[src/rtl/mem_write_checker_exp_table.sv]
// exp_table: DEPTH x (ADDR_W + DATA_W) register file holding the expected
// stores. One synchronous write port, one combinational read port. Contents
// are not reset; the owner's entry count decides which entries are valid.
module exp_table #(
    parameter int ADDR_W = 32,
    parameter int DATA_W = 32,
    parameter int DEPTH  = 8,
    parameter int IDX_W  = 3
) (
    input  logic              clk_i,
    input  logic              we_i,
    input  logic [IDX_W-1:0]  waddr_i,
    input  logic [ADDR_W-1:0] wexp_addr_i,
    input  logic [DATA_W-1:0] wexp_data_i,
    input  logic [IDX_W-1:0]  ridx_i,
    output logic [ADDR_W-1:0] rexp_addr_o,
    output logic [DATA_W-1:0] rexp_data_o
);

    logic [ADDR_W-1:0] addr_mem [DEPTH];
    logic [DATA_W-1:0] data_mem [DEPTH];

    // Write one expected entry when the loader hands it over
    always_ff @(posedge clk_i) begin
        if (we_i) begin
            addr_mem[waddr_i] <= wexp_addr_i;
            data_mem[waddr_i] <= wexp_data_i;
        end
    end

    assign rexp_addr_o = addr_mem[ridx_i];
    assign rexp_data_o = data_mem[ridx_i];

endmodule

[config.mk]
export PLATFORM = asap7
export DESIGN_NAME = exp_table
export DESIGN_NICKNAME = d
export VERILOG_FILES = /design/src/rtl/mem_write_checker_exp_table.sv
export SDC_FILE = /design/constraint.sdc
export NUM_CORES = 1
export LEC_CHECK = 0
export BUFFER_PORTS_ARGS = -buffer_cell BUFx2_ASAP7_75t_R
export CAP_MARGIN = 20
export CORE_MARGIN = 2.5
export CORE_UTILIZATION = 50
export CORNER = BC
export DETAILED_ROUTE_END_ITERATION = 6
export MAX_ROUTING_LAYER = M5
export PLACE_DENSITY_LB_ADDON = 0.15
export SYNTH_ARGS = -nofsm -noshare
export SYNTH_HDL_FRONTEND = slang
export SYNTH_SLANG_ARGS = --single-unit
[constraint.sdc]
# times in ps, capacitances in fF
create_clock -name clk_i -period 210 [get_ports clk_i]
set_input_delay 21 -clock clk_i [delete_from_list [all_inputs] [get_ports clk_i]]
set_output_delay 21 -clock clk_i [all_outputs]
set_load 1 [all_outputs]
Word level (Yosys, flattened, before mapping)
Memories as Yosys holds them, arrays and structs flattened.
Index checks and enable logic that the tools add are counted.
{ "word_totals": {"inputBits": 72, "word_cells": 4, "output_inout_bits": 64, "ramBits": 512, "ff_bits": 0, "mem_count": 2} }
{ "mem_list": {"columns": ["name", "words", "word_bits", "read_ports", "rd_ports_with_merged_regs", "write_ports", "line_no", "rtl"], "rows": [
  ["addr_mem", 8, 32, 1, 0, 1, "20", "logic [ADDR_W-1:0] addr_mem [DEPTH];"],
  ["data_mem", 8, 32, 1, 0, 1, "21", "logic [DATA_W-1:0] data_mem [DEPTH];"]
]} }
{ "op_classes": {"mux": 2} }
{ "ops": {"columns": ["cell", "count"], "rows": [
  ["$mux 1", 2]
]} }

Logic depth before layout (Yosys ltp)
Gate-level depths: netlist (run 1).
{ "logic_depth": {"depth_word": 2, "depth_mapped": 6, "mapped_depth_nobuf": 4} }

Worst setup path before layout (run 1)
Ideal clock, no wire load.
{ "synth_timing": {"kind": "input -> output", "start": "in ridx_i[1]", "end": "out rexp_data_o[30]", "path_slack_ps": 59.0, "arrival_time_ps": 130.0, "n_path_buf": 3, "path_stages": 5, "required_time_ps": 189.0, "path_cell_list": "BUFx6f > BUFx2 > BUFx2 > OA211x2 > OR4x1"} }
{ "synth_via": {"elab_chain_cells": 1} }
{ "synth_rtl": {"columns": ["item", "line_no", "rtl"], "rows": [
  ["start: declaration", "15", "input logic [IDX_W-1:0] ridx_i,"],
  ["$mem_v2 8x32", null, null],
  ["end: declaration", "17", "output logic [DATA_W-1:0] rexp_data_o"]
]} }
Every way passes these cells.

Worst setup path after layout (run 1)
{ "layout_timing": {"start": "in ridx_i[1]", "end": "out rexp_data_o[2]"} }
Same word-level chain as after synthesis.

==> results of run 1 <==
## path summary, 6_finish.rpt
check	cells after the start	endpoint	slack [ps]	from
max	5	rexp_data_o[2]	-15	ridx_i[1]
min	3	data_mem[1][11]$_DFFE_PP_	3	we_i
max reg2reg	4	addr_mem[2][2]$_DFFE_PP_	111	addr_mem[2][2]$_DFFE_PP_
min reg2reg	2	addr_mem[0][26]$_DFFE_PP_	49	addr_mem[0][26]$_DFFE_PP_
## sequential cells by signal, summed over array words and instances (netlist names)
name	count
data_mem	256
addr_mem	256
## worst register-to-register path, delay by kind of cell, from the launching register on
kind | cells | stage delay (ps)
buffers and inverters | 2 | 29
DFF | 1 | 42
and+or+nand+nor | 1 | 8
AOI/OAI and AO/OA | 1 | 17
## area by class of cell
type	instances	area share, %
clock buffer	42	2.646
sequential	512	37.58
tap	236	1.732
clock inverter	3	0.1762
inverter	260	2.863
timing repair buffer	767	17.26
multi-input combinational	1613	37.74
## kinds of logic (layout without fill, tap and decap cells)
logic type / Yosys count / after routing / synth area share [%]
compound gates: 768 / 768 / 22.76
buf+inv: 453 / 1072 / 8.877
simple gates: 845 / 845 / 22.85
flops: 512 / 512 / 45.52
## where the power goes
group	leakage, nW	internal [mW]	switching (mW)
sequential	79.3	4.95	0.581
combinational	163	2.02	1.20
clock	10.7	1.40	1.30
total	253	8.37	3.08
## timing repair
action	CTS	global route
setup buffers	230	28
hold buffers	290	0
pin swaps	320	121
endpoints found under the hold margin	512	0
setup endpoints to repair	64	64
resized for setup	64	0
## cell usage in the layout, fill, tap and decap left out, drive strengths merged
cell type,Yosys,routed
NAND2,256,256
OA211,256,256
INV,260,262
AO21,512,512
BUF,193,809
NOR2,515,515
AND3,2,2
CKINVDC,0,1
AND2,2,2
AND4,6,6
OR4,64,64
DFFHQN,512,512
## per-layer routing
metal | part of all wire, % | track usage (%) | up-vias
M4 | 7.1 | 1.707 | 128
M3 | 50 | 18.67 | 918
M2 | 41 | 20.75 | 12950
M6 | 0 | - | 0
M1 | - | - | 9667
M5 | 2.1 | 1.174 | 0
M7 | 0 | - | -
==> impl_metrics.json, run 1 <==
{
  "clock_path_buffers": 3,
  "drive_above_1_share_pct": 33.72,
  "synth_top_area_share_pct": 45.52,
  "ys_top_cells_by_area": "DFFHQNx1, NOR2x1, AO21x1, OA211x2, NAND2x1",
  "postSynthCellCount": 2578,
  "postLayoutCellArea_um2": 397.3,
  "post-route-period-util_pct": 107.2,
  "multi_input_area_um2": 149.9,
  "crit_required_ps": 189,
  "crit_family": "buffers and inverters",
  "final_cells": 3433,
  "synth_top_area_cell": "DFFHQNx1",
  "cts_root_buffer": "BUFx8",
  "grt_pass1_vias": 21760,
  "io_pins": 136,
  "drv_cap": 0,
  "cts_made_buffers": 27,
  "vias": 23660,
  "wl_m2_mm": 2.883,
  "synth_cell_types": 15,
  "antenna_left": 0,
  "leakage_nw": 253.2,
  "drtIter0Drc": 540,
  "globalplace.congestion": 0.5853,
  "setup_slack_ps": -15.04,
  "dpl-instance-area_um2": 341.4,
  "fmax_mhz": 4444,
  "drv_slew": 0,
  "fin_util_pct": 61.28,
  "initial_core_util_pct": 50.60,
  "ys_ff_latch": 512,
  "wl_mm": 7.064,
  "wl_m3_mm": 3.530,
  "core.rowCount": 94,
  "io_buffers": 135,
  "min_period_ps": 225.0,
  "criticalPathCategory": "input port to output port",
  "startpoint_type": "input port",
  "synthToLayoutAreaGrowth_pct": 21.11,
  "grt_pass1_wl_mm": 11.03,
  "htreeDepth": 1,
  "cp_slowest_cell": "OA211x2",
  "worst-path-max-fanout": 64,
  "chipHeight_um": 30.61,
  "clk_pin_slew_ps": 16,
  "cts.sinks": 512,
  "max_slew.worst_pin.slew_ps": 111.3,
  "wl_per_cell_um": 2.058,
  "slew_headroom_pct": 65.22,
  "yosysWarnings": 1,
  "dp_cells": 2840,
  "grt_usage_pct": 11.42,
  "rsz0062_at_grt": "yes",
  "worst-path-buf-inv": 3,
  "irDropWorstVdd_mv": 9.405,
  "antennaDiodeCount": 0,
  "synth_fp_nets": 2650,
  "async_flop_share_pct": 0,
  "ys.flop_type": "DFFHQNx1",
  "design.core.area_um2": 648.3,
  "hold_violations": 0,
  "dp_hpwl_mm": 4.248,
  "hold_ws_ps": 3.182,
  "clkLatencyLatePin_ps": 74,
  "dr.pass1.iters": 4,
  "yosysMostFrequentCell": "NOR2x1",
  "ys_seq_area_share_pct": 45.52,
  "cpPeakStageDelay_ps": 44,
  "status": "complete, but fails checks",
  "avgSynthCellArea_um2": 0.1272,
  "holdCritPathClass": "input port to register",
  "tritoncts": "built",
  "dp_slack_ps": 9.816,
  "synth_area_um2": 328.0,
  "gr-total-overflow": 0,
  "die_area_um2": 937.1,
  "arrival_ps": 204,
  "die_width_um": 30.61,
  "wl_m4_um": 500,
  "path_cells": "BUFx8, BUFx24, OA211x2, OR4x1, BUFx3",
  "setup_viol": 63,
  "finClkSkew_ps": 0,
  "violations": "negative setup slack",
  "synth_commonest_cells": "NOR2x1, AO21x1, DFFHQNx1",
  "grt_start_max_net_pins": 65,
  "total_power_mw": 11.46,
  "cp-end-kind": "output port",
  "drc": 0,
  "fin_nets": 3253,
  "viasPerCell": 6.891,
  "power_density_nw_per_um2": 28840,
  "n_fill_cell": 3439,
  "fin_setup_tns_ps": -284.6,
  "regArea_um2": 149.3
}
No activity file was read; power rests on OpenSTA's default activity.
==> run 2: changes to the inputs <==
Clock period 210 ps to 280 ps, I/O delays scaled along.
==> run 2 against run 1 <==
Final cell count shrank 8.6%. Non-clock buffer count shrank 299. Critical path type unchanged. Worst setup slack gained 35 ps. Utilization shrank 4.7 points. Register-to-register slack gained 80 ps. The run now ends clean. Combinational power shrank 42%.
==> impl_metrics.json, run 2 (synthesized netlist as in run 1, its figures left out) <==
{
  "dp_cells": 2825,
  "chipHeight_um": 30.61,
  "cts_made_buffers": 27,
  "path_depth": 5,
  "grt_start_max_net_pins": 70,
  "rrSetupSlack_ps": 191,
  "drv_cap": 0,
  "dp_hpwl_mm": 4.182,
  "max_slew.worst_pin.slew_ps": 157.3,
  "die_area_um2": 937.1,
  "hold_ws_ps": 5.589,
  "cts_root_buffer": "BUFx8",
  "gr-total-overflow": 0,
  "final_cell_mix": "NOR2x1, AO21x1, DFFHQNx1",
  "io_pins": 136,
  "globalplace.congestion": 0.5773,
  "antenna_left": 0,
  "clock_path_buffers": 3,
  "antennaDiodeCount": 0,
  "holdPathStages": 5,
  "io_buffers": 135,
  "crit_required_ps": 252,
  "fmax_mhz": 3850,
  "worst-path-max-fanout": 69,
  "wl_per_cell_um": 2.146,
  "min_period_ps": 259.8,
  "vias": 22020,
  "final_cells": 3137,
  "startpoint_type": "input port",
  "crit_family": "buffers and inverters",
  "grt_pass1_vias": 20380,
  "htreeDepth": 1,
  "rr_endpoint": "data_mem[7][4]$_DFFE_PP_",
  "ctsResizeCount": 0,
  "min-delay-start": "wexp_data_i[7]",
  "fin_nets": 2954,
  "post-route-period-util_pct": 92.78,
  "path_cells": "BUFx8, BUFx24, OA211x2, OR4x1, BUFx2",
  "clkLatencyLatePin_ps": 74,
  "wl_m3_mm": 3.239,
  "wl_m4_um": 489,
  "fin_util_pct": 56.58,
  "dr.pass1.iters": 4,
  "initial_core_util_pct": 50.60,
  "drv_slew": 0,
  "criticalPathCategory": "input port to output port",
  "multi_input_area_um2": 149.9,
  "reg_top3": "addr_mem x256, data_mem x256",
  "wl_m2_mm": 2.856,
  "finClkSkew_ps": 0,
  "viasPerCell": 7.021,
  "reg2reg_depth": 3,
  "irDropWorstVdd_mv": 7.752,
  "core.rowCount": 94,
  "die_width_um": 30.61,
  "total_power_mw": 8.169,
  "fin_setup_tns_ps": 0,
  "drc": 0,
  "design.core.area_um2": 648.3,
  "hold_path_end": "data_mem[7][7]$_DFFE_PP_",
  "status": "finished clean",
  "setup_viol": 0,
  "tritoncts": "built",
  "drive_above_1_share_pct": 26.96,
  "grt_pass1_wl_mm": 10.51,
  "final_common_cell": "NOR2x1",
  "wl_mm": 6.733,
  "regToRegStartpoint": "data_mem[7][4]$_DFFE_PP_",
  "worst-path-buf-inv": 3,
  "slew_headroom_pct": 50.83,
  "cpPeakStageDelay_ps": 51,
  "n_fill_cell": 3489,
  "arrival_ps": 232,
  "cp-end-kind": "output port",
  "holdCritPathClass": "input port to register",
  "synthToLayoutAreaGrowth_pct": 11.82,
  "cp_slowest_cell": "OA211x2",
  "regArea_um2": 149.3,
  "cts.sinks": 512,
  "hold_violations": 0,
  "drtIter0Drc": 512,
  "grt_usage_pct": 10.95,
  "rsz0062_at_grt": "no",
  "power_density_nw_per_um2": 22270,
  "leakage_nw": 226.4,
  "clk_pin_slew_ps": 24
}
## run 2: cell count changes in the layout (fill, tap and decap cells not counted), sizes merged
cell,delta
CKINVDC,-1
BUF,-298
INV,+3
## run 2: where the power goes
group	internal, mW	switching (mW)	total, mW
logic	1.12	0.753	1.87
registers	3.71	0.475	4.19
clock network	1.14	0.967	2.11
total	5.97	2.19	8.17
## run 2: cell type report
cell class / count / share of cell area [%]
multi-input cells: 1613 / 40.87
repair buffers: 468 / 10.24
well taps: 236 / 1.876
clock buffers: 43 / 3.093
inverters: 260 / 3.101
flip-flops and latches: 512 / 40.71
clock inverters: 5 / 0.1073
## run 2: per-layer routing
metal	track usage [%]	part of all wire [%]	up-vias
M4	1.687	7.3	135
M6	-	0	0
M3	17.37	48	894
M5	1.284	2.2	0
M2	20.33	42	11920
M1	-	-	9072
M7	-	0	-
## run 2: worst max-delay path by stage
stage | startpoint | end
global placement | ridx_i[0] | rexp_data_o[0]
CTS | data_mem[2][27]$_DFFE_PP_ | rexp_data_o[27]
global route | ridx_i[2] | rexp_data_o[1]
detailed placement | ridx_i[0] | rexp_data_o[0]
finish | ridx_i[1] | rexp_addr_o[22]
floorplan | ridx_i[1] | rexp_data_o[30]
## run 2: through the flow
stage	area [um^2]	setup WS, ps
after floorplan	328.0	115.0
after global placement	335.8	54.74
after detailed placement	335.8	55.47
after CTS	366.8	45.76
after global routing	366.8	34.37
final	366.8	20.23
## run 2: worst reg2reg max path, stage by stage, from the launching register on
cell      delay [ps]
DFFHQNx1          44
NOR2x1            12
AO21x1            18
BUFx2             14
## run 2: timing repair
action | 4_1_cts | 5_1_grt
endpoints found under the setup margin | 0 | 0
setup buffers | 0 | 0
hold buffers | 264 | 0
endpoints found under the hold margin | 512 | 0
==> run 3: changes to the inputs <==
Settings changed: CELL_PAD_IN_SITES_DETAIL_PLACEMENT set to 2, CELL_PAD_IN_SITES_GLOBAL_PLACEMENT set to 2, CORE_UTILIZATION 50 to 44.
==> run 3 against run 2 <==
Clock skew did not move. Total power rose by 0.35%. Critical path depth did not move. Via count rose by 4.0%. Fmax fell by 6.2%.
==> impl_metrics.json, run 3 (synthesized netlist as in run 1, its figures left out) <==
{
  "status": "finished clean",
  "die_width_um": 32.30,
  "min-delay-start": "waddr_i[0]",
  "dpl-instance-area_um2": 338.3,
  "antenna_left": 0,
  "wl_per_cell_um": 2.546,
  "clkLatencyLatePin_ps": 75,
  "design.core.area_um2": 734.8,
  "drtIter0Drc": 496,
  "holdPathStages": 3,
  "crit_required_ps": 252,
  "holdCritPathClass": "input port to register",
  "clock_path_buffers": 3,
  "cts_made_buffers": 28,
  "antennaDiodeCount": 0,
  "postLayoutCellArea_um2": 368.7,
  "p_sw_mw": 2.252,
  "path_cells": "BUFx8, BUFx6f, OA211x2, OR4x1, BUFx2",
  "finClkSkew_ps": 0,
  "drv_slew": 0,
  "cpPeakStageDelay_ps": 42,
  "fin_util_pct": 50.17,
  "htreeDepth": 1,
  "regToRegStartpoint": "addr_mem[3][28]$_DFFE_PP_",
  "reg_top3": "addr_mem x256, data_mem x256",
  "clk_pin_slew_ps": 14,
  "wl_mm": 8.072,
  "drc": 0,
  "cp-end-kind": "output port",
  "fmax_mhz": 3610,
  "globalplace.congestion": 0.5724,
  "post-route-period-util_pct": 98.94,
  "cts_root_buffer": "BUFx8",
  "tritoncts": "built",
  "multi_input_area_um2": 149.9,
  "cp_slowest_cell": "BUFx6f",
  "dr.pass1.iters": 4,
  "io_pins": 136,
  "gr-total-overflow": 0,
  "startpoint_type": "input port",
  "final_common_cell": "NOR2x1",
  "grt_start_max_net_pins": 54,
  "power_density_nw_per_um2": 22230,
  "final_cell_mix": "NOR2x1, AO21x1, DFFHQNx1",
  "slew_headroom_pct": 55.41,
  "grt_usage_pct": 11.75,
  "worst-path-max-fanout": 47,
  "leakage_nw": 227.9,
  "drv_cap": 0,
  "p_seq_share_pct": 51.3,
  "comb_power_share_pct": 23.2,
  "rsz0062_at_grt": "no",
  "hold_ws_ps": 5.699,
  "worst-path-buf-inv": 3,
  "drive_above_1_share_pct": 27.41,
  "rr_endpoint": "addr_mem[3][28]$_DFFE_PP_",
  "fin_setup_tns_ps": 0,
  "total_power_mw": 8.198,
  "crit_family": "buffers and inverters",
  "fin_nets": 2971,
  "setup_viol": 0,
  "vias": 22900,
  "initial_core_util_pct": 44.64,
  "die_area_um2": 1043,
  "hold_path_end": "addr_mem[5][28]$_DFFE_PP_",
  "dp_hpwl_mm": 5.088,
  "rrSetupSlack_ps": 190,
  "n_fill_cell": 4924,
  "p_int_mw": 5.946,
  "p_clk_share_pct": 25.5,
  "viasPerCell": 7.225,
  "arrival_ps": 249,
  "swShare_pct": 27.47,
  "ctsResizeCount": 0,
  "max_slew.worst_pin.slew_ps": 142.7,
  "chipHeight_um": 32.30,
  "io_buffers": 135,
  "reg2reg_depth": 3,
  "hold_violations": 0,
  "irDropWorstVdd_mv": 10.76,
  "grt_pass1_wl_mm": 12.39,
  "cts.sinks": 512,
  "synthToLayoutAreaGrowth_pct": 12.41,
  "regArea_um2": 149.3,
  "criticalPathCategory": "input port to output port",
  "core.rowCount": 100,
  "grt_pass1_vias": 23000,
  "min_period_ps": 277.0
}
[run 3: cell types whose count changed in the layout (fill, tap and decap cells not counted), sizes merged]
cell | previous run | this run
INV | 265 | 264
BUF | 511 | 530
[run 3: metrics by stage]
stage / std cells / setup WS (ps)
global route: 3170 / 19.92
detailed placement: 2860 / 46.74
CTS: 3170 / 39.14
global placement: 2860 / 45.07
floorplan: 2578 / 115.0
finish: 3170 / 2.954
[run 3: power groups by stage]
stage | Sequential (mW) | Combinational [mW] | Clock (mW)
floorplan | 4.24 | 1.49 | 0
global placement | 4.27 | 1.72 | 0
detailed placement | 4.28 | 1.76 | 0
CTS | 4.21 | 1.91 | 2.12
global route | 4.24 | 2.01 | 2.19
finish | 4.20 | 1.91 | 2.09
[run 3: layout make-up]
cell class	count	area share, %
well taps	251	1.985
multi-input cells	1613	40.66
clock inverters	4	0.08700
clock buffers	46	3.029
flip-flops and latches	512	40.49
inverters	260	3.084
repair buffers	484	10.66
[run 3: worst max path at each step]
stage,startpoint,endpoint,slack [ps],cells past startpoint
CTS,data_mem[2][14]$_DFFE_PP_,rexp_data_o[14],39,4
floorplan,ridx_i[1],rexp_data_o[30],115,5
global placement,ridx_i[1],rexp_data_o[8],45,6
detailed placement,ridx_i[0],rexp_data_o[22],47,7
global route,ridx_i[1],rexp_data_o[8],20,6
finish,ridx_i[1],rexp_data_o[8],3,5
[run 3: routing by layer]
layer | routed length [um] | global-route usage, %
M5 | 174 | 1.209
M3 | 4080 | 19.76
M4 | 389 | 1.526
M6 | 0 | -
M2 | 3427 | 20.87
M7 | 0 | -
[run 3: what timing repair did]
item	4_1_cts	5_1_grt
hold endpoints to repair	512	0
setup buffers	0	0
hold buffers	260	0
[run 3: worst reg2reg max path: cells and delay by family (launching register included)]
family	cells	stage delay [ps]
DFF	1	43
AOI/OAI and AO/OA	1	18
buffers and inverters	1	14
and+or+nand+nor	1	13
